===== src/rtl/mem_arbiter.sv =====
// rtl/mem_arbiter.sv - two-requester (fetch/data) arbiter for one single-port unified memory
module mem_arbiter #(
    parameter int ADDR_W     = 32,
    parameter int DATA_W     = 32,
    parameter int STARVE_MAX = 4
) (
    input  logic              clk,
    input  logic              rst,
    input  logic              if_req,
    input  logic [ADDR_W-1:0] if_addr,
    output logic [DATA_W-1:0] if_rdata,
    output logic              if_ready,
    input  logic              d_req,
    input  logic              d_we,
    input  logic [ADDR_W-1:0] d_addr,
    input  logic [DATA_W-1:0] d_wdata,
    output logic [DATA_W-1:0] d_rdata,
    output logic              d_ready,
    output logic              mem_req,
    output logic              mem_we,
    output logic [ADDR_W-1:0] mem_addr,
    output logic [DATA_W-1:0] mem_wdata,
    input  logic              mem_ack,
    input  logic [DATA_W-1:0] mem_rdata
);

    localparam int CNT_W = $clog2(STARVE_MAX + 1);
    localparam logic [CNT_W-1:0] STARVE_LIM = CNT_W'(STARVE_MAX);

    localparam logic [1:0] S_IDLE = 2'd0;
    localparam logic [1:0] S_ACC  = 2'd1;
    localparam logic [1:0] S_DONE = 2'd2;

    logic [1:0]       state;
    logic             owner_d;
    logic [CNT_W-1:0] starve_cnt;
    logic             grant_d;

    // Data wins contention unless fetch has already been passed over STARVE_MAX times.
    assign grant_d = d_req && !(if_req && (starve_cnt == STARVE_LIM));

    always_ff @(posedge clk) begin
        if (rst) begin
            state      <= S_IDLE;
            owner_d    <= 1'b0;
            starve_cnt <= '0;
            mem_req    <= 1'b0;
            mem_we     <= 1'b0;
            mem_addr   <= '0;
            mem_wdata  <= '0;
            if_ready   <= 1'b0;
            d_ready    <= 1'b0;
            if_rdata   <= '0;
            d_rdata    <= '0;
        end else begin
            case (state)
                S_IDLE: begin
                    if (if_req || d_req) begin
                        state   <= S_ACC;
                        mem_req <= 1'b1;
                        owner_d <= grant_d;
                        if (grant_d) begin
                            mem_we    <= d_we;
                            mem_addr  <= d_addr;
                            mem_wdata <= d_wdata;
                            if (!if_req)
                                starve_cnt <= '0;
                            else if (starve_cnt != STARVE_LIM)
                                starve_cnt <= starve_cnt + 1'b1;
                        end else begin
                            mem_we     <= 1'b0;
                            mem_addr   <= if_addr;
                            mem_wdata  <= '0;
                            starve_cnt <= '0;
                        end
                    end
                end
                S_ACC: begin
                    if (mem_ack) begin
                        state   <= S_DONE;
                        mem_req <= 1'b0;
                        if (owner_d) begin
                            d_ready <= 1'b1;
                            if (!mem_we)
                                d_rdata <= mem_rdata;
                        end else begin
                            if_ready <= 1'b1;
                            if_rdata <= mem_rdata;
                        end
                    end
                end
                S_DONE: begin
                    // Requests are deliberately not sampled here so a requester can drop req after ready.
                    state    <= S_IDLE;
                    if_ready <= 1'b0;
                    d_ready  <= 1'b0;
                end
                default: state <= S_IDLE;
            endcase
        end
    end

endmodule


===== config.mk =====
export PLATFORM = ihp-sg13g2
export DESIGN_NAME = mem_arbiter
export DESIGN_NICKNAME = d
export VERILOG_FILES = /design/src/rtl/mem_arbiter.sv
export SDC_FILE = /design/constraint.sdc
export NUM_CORES = 1
export LEC_CHECK = 0
export BUFFER_PORTS_ARGS = -buffer_cell sg13g2_buf_2
export CELL_PAD_IN_SITES_DETAIL_PLACEMENT = 0
export CELL_PAD_IN_SITES_GLOBAL_PLACEMENT = 1
export CORE_UTILIZATION = 42
export CTS_CLUSTER_DIAMETER = 30
export DETAILED_ROUTE_END_ITERATION = 12
export GPL_TIMING_DRIVEN = 0
export PLACE_DENSITY = 0.84
export SETUP_SLACK_MARGIN = 0.1
export SLEW_MARGIN = 20
export SYNTH_ARGS = -nofsm -noshare
export SYNTH_HDL_FRONTEND = slang
export SYNTH_SLANG_ARGS = --single-unit
export TNS_END_PERCENT = 10

===== constraint.sdc =====
create_clock -name clk -period 2 [get_ports clk]
set_input_delay 0.3 -clock clk [delete_from_list [all_inputs] [get_ports clk]]
set_output_delay 0.3 -clock clk [all_outputs]
set_load 0.02 [all_outputs]

After elaboration in Yosys (flattened, before gate mapping)
Cells that the tools add are included.
Operators by class
  equal/unequal tests: 9
  mux-type cells: 18
  reduce and logical (&&, ||, !) cells: 15
  bitwise gates (word level): 2
  add/subtract/negate cells: 1
Operators with widths (number)
  two-way mux 32 bit: 2
  AND reduction 3 bit: 5
  two-way mux 3 bit: 3
  != test 2 bit (second input constant): 4
  two-way mux 1 bit: 7
  one-hot mux 1 bit (2 select lines): 3
  two-way mux 2 bit: 2
  one-hot mux 2 bit (2 select lines): 1
  AND reduction 2 bit: 2
  AND reduction 4 bit: 1
  nonzero test 2 bit: 2
  adder 3 x 1 -> 3 bit (second input constant): 1
  equality test 3 bit (second input constant): 1
  != test 3 x 2 -> 1 bit (second input constant): 1
  != test 3 bit (second input constant): 1
  equality test 2 x 1 -> 1 bit (second input constant): 1
  equality test 2 bit (second input constant): 1
  logical AND 1 bit: 2
  logical NOT 2 bit: 1
  NOT 1 bit: 2
  logical NOT 1 bit: 1
  logical OR 1 bit: 1
Word-level totals
  flip-flop bits (word level): 138
  input port bits: 134
  logic and storage cells: 56
  output and inout bits: 132

Depth between registers and ports, before layout
Gate-level depths: netlist of the first run.
  depth in word-level cells: 6
  mapped depth: 7
  depth with buffers taken out: 4

Least setup slack after synthesis of the first run
No wires, ideal clock.
  path type: input to register
  from: input port mem_ack
  to: register d_rdata[21]
  slack: 0.951 ns
  library setup time: 0.128 ns
  stages on the path: 6
  arrival: 0.921 ns
  path through: nand3b_1 > buf_4 > nor3_2 > buf_8 > nand2_2 > a21oi_2
On the way
  word-level cells in the longest chain between the ends: 1
RTL lines
  start: declaration: RTL line 23  | input logic mem_ack,
  AND reduction 4 bit (no source line)
  end signal: assignment: RTL line 85  | d_rdata <= mem_rdata;
  end: declaration: RTL line 17  | output logic [DATA_W-1:0] d_rdata,
No other way between the ends.
A chain may end at the register's enable or synchronous reset.

Worst setup path in the final report of the first run
  from: register starve_cnt[0]
  to: register mem_wdata[27]
On the way
  word-level cells in the longest chain between the ends: 5
RTL lines
  start: declaration: RTL line 36  | logic [CNT_W-1:0] starve_cnt;
  start signal: assignment: RTL line 69  | starve_cnt <= starve_cnt + 1'b1;
  equality test 3 bit: RTL line 40  | assign grant_d = d_req && !(if_req && (starve_cnt == STARVE_LIM));
  logical AND 1 bit: RTL line 40
  logical NOT 1 bit: RTL line 40
  logical AND 1 bit: RTL line 40
  two-way mux 32 bit: RTL line 62  | if (grant_d) begin
  end signal: assignment: RTL line 65  | mem_wdata <= d_wdata;
  end: declaration: RTL line 22  | output logic [DATA_W-1:0] mem_wdata,
No other way between the ends.

==> impl_results.md, run 1 <==
- Die width: slightly above 200 um
- CTS clk-pin slew, worst paths: 0.03 ns
- Post-route ant nets: 0
- Max-fanout violation count: 1
- Unrepaired setup endpoints after global routing: no
- Initial antenna violation count: 0
- Tot GR Track Use: 9.98%
- Largest family of logic cells by synthesized area: simple AND/OR/NAND/NOR gates
- Vias in the first global route: between 6000 and 7000
- #FFs+latches synth: 138
- Failing checks: max-fanout violations
- Placed Area: 15400 sq um
- Die area: 40600 sq um
- Tapcells: 0
- Synth warn: 1
- Setup TNS: 0 ns
- Number of setup buffers added after CTS: 0
- Worst Path Class, Setup: flop to flop
- Final-layout fill cell count: 1458
- Max Clk Rate: ~700 MHz
- Final net count: 1300
- CTS Buf Count: just under 50
- Most frequent cells in the layout: 289 x buf_2, 171 x nand2_1, 138 x dfrbpq_1, 138 x tiehi, 106 x a21oi_1
- First-pass GRT wire length: ~45000 um
- Hold WC Path Type: primary input to flop
- # setup viols final: 0
- Clock root buffer: buf_8
- Hold_buf cts: 0
- Rel. slew slack: about 87%
- Crit-path cells: buf_4 > nor2b_1 > a21oi_2 > buf_8 > buf_1 > buf_4 > buf_1 > nand3_1 > a21oi_1
- Number of cells after detailed placement: about 1100
- Area occupied by multi-input gates: 4010 sq um
- Total power divided by cell area: between 400 and 500 nW/um^2
- Residual DRC: 0
- Kind of end point of the critical path: flop
- Die Y: 201 um
- Simple-Gate Fraction of Synth Area: between 15 and 20%
- I/O Buffers: between 200 and 300
- Post-layout min period: between 1 and 1.5 ns
- First DRT Iteration DRCs: around 230
- Max-cap viol count: 0
- Sequential Area: 6760 sq um
- Synthesized area: about 12000 sq um
- Htree depth: 5
- Xor-xnor portion of the synthesized cell area: less than 1%
- Layout Cells excl Fill: around 1200
- Final worst slack: 0.574 ns
- Setup WS pre-CTS: 0.437 ns
- CP max stage cell: buf_1
- Area Growth Syn to Fin: 45.8%
- Maximum vdd drop: between 8 and 9 mV
- Cts repair resizes: 0
- Syn_area_per_cell: 17.6 sq um
- I/O pin cnt: 266
- Global-route congestion overflow total: 0
- Bufs on Longest Clock Path: 3
- Number of vias per cell: 5.09
- Distinct cells, synth: 26
- DP HPWL: between 20000 and 30000 um
- Ant diodes: 0
- Commonest non-fill, non-tap cell in the layout: buf_2
- Outcome: finished, violations left
- Routed WL: 30900 um
- Worst clock skew: 0.00724 ns
- Worst-Margin Slew: approximately 0.32 ns
- WL/cell: roughly 26 um
- Core area: 27000 sq um
- Share of cells above drive strength 1: a little over a third
- CP Launch Type: flop
- Worst EP required: about 2.2 ns
- Largest stage delay, worst path: 0.19 ns
- Clock Latency Late Sink: roughly 0.37 ns
- Post-Syn Instances: 662
- Design Area, Final: 17000 sq um
- Mux cell area share after synthesis: 0%
- Initial core utilization: between 40% and 50%
- DR vias: around 6000
- Pre-antenna DRT Iters: 4
- Row cnt: 43
- Largest net degree at the start of global routing: 17
- Clock sinks: around 140
- Placer congestion estimate: around 0.54
- Period utilization: between 70% and 80%
- CP max FO: 8
- TritonCTS clock tree: done
- Post-synthesis sequential area ratio: 58.1%
- Total power: about 8.1 mW
- Leakage: ~730 nW
- Endpoints failing hold: 0
- CP arrival: between 1.5 and 2 ns
- Compound-Gate Fraction of Synth Area: 16.5%
- Slew Viols, Final: 0
## routing by layer
layer | up-vias | track usage [%] | wire [um]
Metal2 | 2703 | 24.6 | 16400
Metal3 | 59 | 16.0 | 14000
Metal1 | 3217 | - | -
Metal5 | - | 0 | 0
Metal4 | 0 | 0.176 | 438
## final timing paths
| path | cells after the start | from | endpoint | slack, ns |
|---|---|---|---|---|
| setup / recovery | 9 | starve_cnt[0] | mem_wdata[27] | 0.57 |
| hold reg to reg | 2 | mem_req | mem_req | 0.29 |
| setup reg to reg | 9 | starve_cnt[0] | mem_wdata[27] | 0.57 |
| hold / removal | 3 | mem_rdata[23] | d_rdata[23] | 0.10 |
## flip-flops by register name, indices dropped and copies added (netlist names)
register    cells
if_rdata       32
owner_d         1
d_rdata        32
mem_req         1
state           2
mem_wdata      32
mem_addr       32
starve_cnt      3
mem_we          1
d_ready         1
if_ready        1
## area by class of cell
| cell class | instances | share of cell area, % |
|---|---|---|
| Sequential cell | 138 | 39.9 |
| Multi-Input combinational cell | 428 | 23.6 |
| Timing Repair Buffer | 316 | 16.3 |
| Clock buffer | 49 | 8.87 |
| Tie cell | 138 | 5.90 |
| Buffer | 59 | 3.95 |
| Inverter | 36 | 1.16 |
| Clock inverter | 10 | 0.321 |
## synthesized netlist by cell type
master	count	area (sq um)
or2_2	1	10.9
nor2_1	4	29.0
buf_2	25	227
nand2b_1	4	36.3
buf_8	8	189
a21oi_1	106	962
nand2_2	30	327
buf_1	17	123
xor2_1	1	14.5
nor2b_1	4	36.3
o21ai_1	2	18.1
nand3b_1	1	12.7
nor3_2	1	16.3
nand4_1	2	21.8
inv_1	36	196
tiehi	1	7.26
or4_1	1	14.5
nand3_1	33	299
a21oi_2	31	450
a221oi_1	33	479
nand2_1	171	1240
nor2_2	1	10.9
buf_4	9	131
or3_2	1	14.5
a21o_1	1	12.7
dfrbpq_1	138	6760
## through the flow
| stage | util [%] | hold WS, ns |
|---|---|---|
| after detailed placement | 57.1 | 0.287 |
| after global routing | 62.8 | 0.0738 |
| final | 62.8 | 0.103 |
| after floorplan | - | 0.298 |
| after CTS | 62.8 | 0.0818 |
| after global placement | 55.7 | 0.286 |
## cells by family (layout without fill, tap and decap cells)
logic type / count (synthesis) / in the layout
AOI/OAI and AO/OA: 173 / 173
xor gates and xnor gates: 1 / 1
buffers and inverters: 95 / 470
DFF: 138 / 138
other: 1 / 138
and+or+nand+nor: 254 / 254
## power by group
part           total, mW  internal, mW  switching [mW]
clock network       3.42          2.38            1.03
logic              0.705         0.281           0.425
registers           3.97          3.93          0.0448
## worst max-delay path: cells and delay by family (launching register included)
family	cells	cell delay, ns
AOI/OAI and AO/OA	2	0.21
buffers and inverters	5	0.74
DFF	1	0.17
and+or+nand+nor	2	0.19
No activity file was read; power rests on OpenSTA's default activity.
==> run 2, diff against run 1 <==
- CORE_UTILIZATION: 42 -> 35
- PLACE_DENSITY: 0.84 -> 0.75
- clock period: 2 -> 1.3 ns (I/O delays scaled with it)
==> impl_results.md, run 2 (synthesis results as in run 1) <==
- Residual DRC: 0 (unchanged)
- Setup TNS: 0 ns (unchanged)
- WL/cell: 26.1 um (-0.89%)
- Die Y: 217 um (+7.9%)
- Failing checks: max-fanout violations
- Final net count: 1398 (+7.5%)
- Critical path's top delay family: buffers and inverters
- Global-route congestion overflow total: 0 (unchanged)
- Routed WL: 33200 um (+7.4%)
- CP Launch Type: flop
- WP buf/inv: 3 (-2)
- Leakage: 991 nW (+35%)
- CP arrival: 1.38 ns (-0.29 ns)
- Largest net degree at the start of global routing: 17 (unchanged)
- Kind of end point of the critical path: flop
- Final-layout fill cell count: 1752 (+20%)
- CP max stage cell: dfrbpq_1
- Net switching power: 2.33 mW (+55%)
- Slew Viols, Final: 0 (unchanged)
- Core area: 32300 sq um (+20%)
- Initial core utilization: 36.0% (-7.1 points)
- DP HPWL: 26000 um (+3.3%)
- Ant diodes: 0 (unchanged)
- Share of cells above drive strength 1: 35.9% (+0.15 points)
- Worst Path Class, Setup: flop to flop
- Net Sw Frac: 18.4% (-0.16 points)
- I/O Buffers: 264 (unchanged)
- Unrepaired setup endpoints after global routing: yes
- CTS Buf Count: 49 (unchanged)
- Die width: 217 um (+7.9%)
- Logic pwr share: 10.5% (+1.8 points)
- Placer congestion estimate: 0.569 (+5.8%)
- Commonest non-fill, non-tap cell in the layout: buf_2
- Initial antenna violation count: 0 (unchanged)
- First DRT Iteration DRCs: 280 (+22%)
- Clock root buffer: buf_8
- Htree depth: 5 (unchanged)
- DR vias: 6423 (+7.4%)
- Number of vias per cell: 5.05 (-0.85%)
- Most frequent cells in the layout: 299 x buf_2, 171 x nand2_1, 138 x tiehi, 135 x dfrbpq_1, 105 x a21oi_1
- TritonCTS clock tree: done
- Maximum vdd drop: 18.0 mV (+110%)
- Setup WS pre-CTS: -0.183 ns (-0.621 ns)
- Endpoints failing hold: 0 (unchanged)
- Max-cap viol count: 0 (unchanged)
- Hold WC Path Type: primary input to flop
- Largest stage delay, worst path: 0.21 ns (+0.02 ns)
- Pre-antenna DRT Iters: 4 (unchanged)
- First-pass GRT wire length: 50000 um (+11%)
- Clock power frac: 41.3% (-0.9 points)
- Worst-Margin Slew: 0.299 ns (-0.0247 ns)
- Rel. slew slack: 88.1% (+0.99 points)
- Worst EP required: 1.51 ns (-0.73 ns)
- I/O pin cnt: 266 (unchanged)
- Area Growth Syn to Fin: 61.0%
- Crit-path cells: nor2b_2 > a21o_1 > buf_4 > buf_8 > buf_2 > nand2_1 > a221oi_1
- Tot GR Track Use: 9.30% (-0.68 points)
- Period utilization: 90.2% (+19 points)
- Internal Pwr Total: 10.3 mW (+57%)
- Final worst slack: 0.128 ns (-0.446 ns)
- Worst clock skew: 0.00737 ns (+0.000135 ns)
- Bufs on Longest Clock Path: 3 (unchanged)
- Die area: 47200 sq um (+16%)
- # setup viols final: 0 (unchanged)
- Post-route ant nets: 0 (unchanged)
- Clock sinks: 138 (unchanged)
- Clock Latency Late Sink: 0.37 ns (about the same)
- Row cnt: 47 (+9.3%)
- Total power divided by cell area: 676 nW/um^2 (+42%)
- Seq pwr share: 48.2% (-0.9 points)
- Max Clk Rate: 853 MHz (+22%)
- Post-layout min period: 1.17 ns (-0.254 ns)
- CP max FO: 8 (unchanged)
- Outcome: finished, violations left
- Max-fanout violation count: 1 (unchanged)
- Tapcells: 0 (unchanged)
- Vias in the first global route: 6947 (+9.4%)
- CTS clk-pin slew, worst paths: 0.03 ns (about the same)
-- run 2: cell types whose count changed in the layout (fill, tap and decap cells not counted) --
cell	before	now
dlygate4sd3_1	0	90
buf_1	69	46
buf_4	9	24
buf_2	289	299
buf_8	41	47
dfrbpq_1	138	135
dfrbpq_2	0	3
a21oi_1	106	105
a21oi_2	31	32
nor2_1	4	3
nor2_2	1	2
nor2b_1	4	3
nor2b_2	0	1
-- run 2: cell type report --
type	count	area [sq um]	share of cell area [%]
timing repair buffer	414	4500	24.0
tie	138	1000	5.35
sequential	138	6770	36.1
clock inverter	10	54.4	0.291
buffer	59	695	3.71
clock buffer	49	1500	8.03
multi-input combinational	428	4020	21.5
inverter	36	196	1.05
-- run 2: what timing repair did --
action                                  in CTS  in global routing
pin swaps                                    2                  5
setup buffers                                3                  5
endpoints found under the setup margin      86                105
hold endpoints to repair                   112                  1
gates resized for setup                     19                 43
hold buffers                                89                  1
-- run 2: per-layer routing --
metal | vias to the layer above | wire (um) | GRT usage [%]
Metal5 | - | 0 | 0
Metal2 | 2926 | 17800 | 23.4
Metal3 | 86 | 14800 | 14.7
Metal4 | 0 | 527 | 0
Metal1 | 3411 | - | -
-- run 2: worst paths after layout --
kind            startpoint           to  slack (ns)  cells after the start
max          starve_cnt[2]  mem_addr[7]        0.13                      7
min                   d_we       mem_we        0.01                      3
max reg2reg  starve_cnt[2]  mem_addr[7]        0.13                      7
min reg2reg        mem_req      mem_req        0.29                      2
-- run 2: metrics by stage --
stage	std cells	hold slack, ns	instance area, sq um	total power, mW	utilization (%)
floorplan	799	0.294	12600	6.71	-
global placement	1063	0.285	15000	7.19	46.5
detailed placement	1115	0.287	15400	7.25	47.7
CTS	1266	0.000452	18500	12.7	57.2
global route	1272	0.00389	18700	13.1	58.0
finish	1272	0.0130	18700	12.7	58.0
-- run 2: worst reg2reg max path, delay by kind of cell (launching register included) --
kind,cells,stage delay (ns)
buffers and inverters,3,0.32
AO/OA/AOI/OAI,2,0.28
AND/OR/NAND/NOR,2,0.21
flip-flops,1,0.21
-- run 2: power by group through the flow --
stage | logic [mW] | clock network [mW] | registers [mW]
after detailed placement | 1.10 | 0 | 6.15
after global routing | 1.46 | 5.53 | 6.12
after floorplan | 0.443 | 0 | 6.27
after CTS | 1.28 | 5.31 | 6.11
after global placement | 1.04 | 0 | 6.15
final | 1.33 | 5.23 | 6.11
==> run 3, diff against run 2 <==
- RECOVER_POWER: not set -> 100
==> impl_results.md, run 3 (synthesis results as in run 1) <==
- Outcome: finished, violations left
- Failing checks: max-fanout violations
- Die area: 47200 sq um (unchanged)
- Commonest non-fill, non-tap cell in the layout: buf_1
- Post-layout min period: 1.19 ns (+0.0160 ns)
- Leakage: 992 nW (about the same)
- TritonCTS clock tree: done
- Worst clock skew: 0.00809 ns (+0.000717 ns)
- Sequential Area: 6770 sq um (unchanged)
- Rel. slew slack: 87.8% (-0.26 points)
- First DRT Iteration DRCs: 284 (+1.4%)
- I/O Buffers: 264 (unchanged)
- Tot GR Track Use: 9.30% (unchanged)
- Post-layout util: 56.9% (-1.1 points)
- WP buf/inv: 4 (+1)
- Final net count: 1398 (unchanged)
- Clock root buffer: buf_8
- CP max stage cell: dfrbpq_2
- Total power: 12.6 mW (-0.44%)
- Metal4 routed WL: 484 um (-8.2%)
- DP HPWL: 26000 um (unchanged)
- WL/cell: 26.0 um (-0.25%)
- Number of vias per cell: 5.05 (about the same)
- Worst-Margin Slew: 0.306 ns (+0.00664 ns)
- Initial antenna violation count: 0 (unchanged)
- Slew Viols, Final: 0 (unchanged)
- Ant diodes: 0 (unchanged)
- Residual DRC: 0 (unchanged)
- Period utilization: 91.4% (+1.2 points)
- CP max FO: 8 (unchanged)
- Placer congestion estimate: 0.569 (unchanged)
- Endpoints failing hold: 0 (unchanged)
- CP arrival: 1.43 ns (+0.05 ns)
- Largest net degree at the start of global routing: 17 (unchanged)
- Worst Path Class, Setup: flop to flop
- Row cnt: 47 (unchanged)
- Maximum vdd drop: 13.5 mV (-25%)
- I/O pin cnt: 266 (unchanged)
- Max-cap viol count: 0 (unchanged)
- Clock sinks: 138 (unchanged)
- Core area: 32300 sq um (unchanged)
- Setup WS pre-CTS: -0.183 ns (unchanged)
- Unrepaired setup endpoints after global routing: yes
- Vias in the first global route: 6947 (unchanged)
- Total power divided by cell area: 686 nW/um^2 (+1.5%)
- Global-route congestion overflow total: 0 (unchanged)
- Bufs on Longest Clock Path: 3 (unchanged)
- Critical path's top delay family: buffers and inverters
- CP Launch Type: flop
- Htree depth: 5 (unchanged)
- Setup TNS: 0 ns (unchanged)
- Clock Latency Late Sink: 0.37 ns (about the same)
- # setup viols final: 0 (unchanged)
- Final worst slack: 0.112 ns (-0.0160 ns)
- Routed WL: 33100 um (-0.25%)
- CP dominant cell by count: buf_2
- Initial core utilization: 36.0% (unchanged)
- DR vias: 6428 (+0.078%)
- Routed wl Metal3: 14800 um (-0.31%)
- Post-route ant nets: 0 (unchanged)
- Wl on Metal2: 17800 um (about the same)
- Share of cells above drive strength 1: 23.0% (-13 points)
- Crit-path cells: nand3b_1 > buf_4 > nor3_1 > buf_2 > buf_8 > buf_2 > nand2_1 > a21oi_2
- Final-layout fill cell count: 1833 (+4.6%)
- Largest stage delay, worst path: 0.19 ns (-0.02 ns)
- Max-fanout violation count: 1 (unchanged)
- Area Growth Syn to Fin: 57.9%
- Hold WC Path Type: primary input to flop
- Kind of end point of the critical path: flop
- Die width: 217 um (unchanged)
- Tapcells: 0 (unchanged)
- Most frequent cells in the layout: 194 x buf_1, 185 x nand2_1, 155 x buf_2, 138 x tiehi, 135 x dfrbpq_1
- Area occupied by multi-input gates: 3960 sq um (-1.5%)
- Die Y: 217 um (unchanged)
- Worst EP required: 1.54 ns (+0.03 ns)
- First-pass GRT wire length: 50000 um (unchanged)
- CTS clk-pin slew, worst paths: 0.02 ns (about the same)
- Pre-antenna DRT Iters: 4 (unchanged)
- Max Clk Rate: 841 MHz (-1.3%)
- CTS Buf Count: 49 (unchanged)
[run 3: final timing paths]
check                                   to  cells after the start     start  slack [ns]
worst min-delay path                mem_we                      3      d_we        0.01
worst max-delay path            d_rdata[6]                      8  state[1]        0.11
worst max register to register  d_rdata[6]                      8  state[1]        0.11
worst min register to register     mem_req                      2   mem_req        0.29
[run 3: tightest hold or removal path: stages]
cell and delay [ns]:
buf_2 0.06, nand3_1 0.04, a21oi_1 0.05
[run 3: final cells by class]
| type | instances | share of cell area (%) |
|---|---|---|
| sequential | 138 | 36.8 |
| inverter | 36 | 1.07 |
| multi-input combinational | 428 | 21.5 |
| tie | 138 | 5.45 |
| clock buffer | 49 | 8.18 |
| buffer | 59 | 3.57 |
| timing repair buffer | 414 | 23.1 |
| clock inverter | 10 | 0.296 |
[run 3: what timing repair did]
action,4_1_cts,5_1_grt
setup buffers,3,5
pin swaps,2,5
endpoints found under the setup margin,86,105
hold buffers,89,1
hold endpoints to repair,112,1
gates resized for setup,19,43
[run 3: report_power, final]
| group | internal (mW) | switching, mW |
|---|---|---|
| Sequential | 6.04 | 0.0657 |
| Clock | 3.67 | 1.57 |
| Combinational | 0.579 | 0.691 |
[run 3: through the flow]
| step | cells | instance area [sq um] | hold slack, ns |
|---|---|---|---|
| after floorplan | 799 | 12600 | 0.294 |
| after global placement | 1063 | 15000 | 0.285 |
| after detailed placement | 1115 | 15400 | 0.287 |
| after CTS | 1266 | 18500 | 0.000452 |
| after global routing | 1272 | 18400 | 0.00389 |
| final | 1272 | 18400 | 0.0122 |
[run 3: layer usage]
metal	track usage, %	share of wire (%)
Metal4	0	1.5
Metal3	14.7	45
Metal2	23.4	54
Metal5	0	0
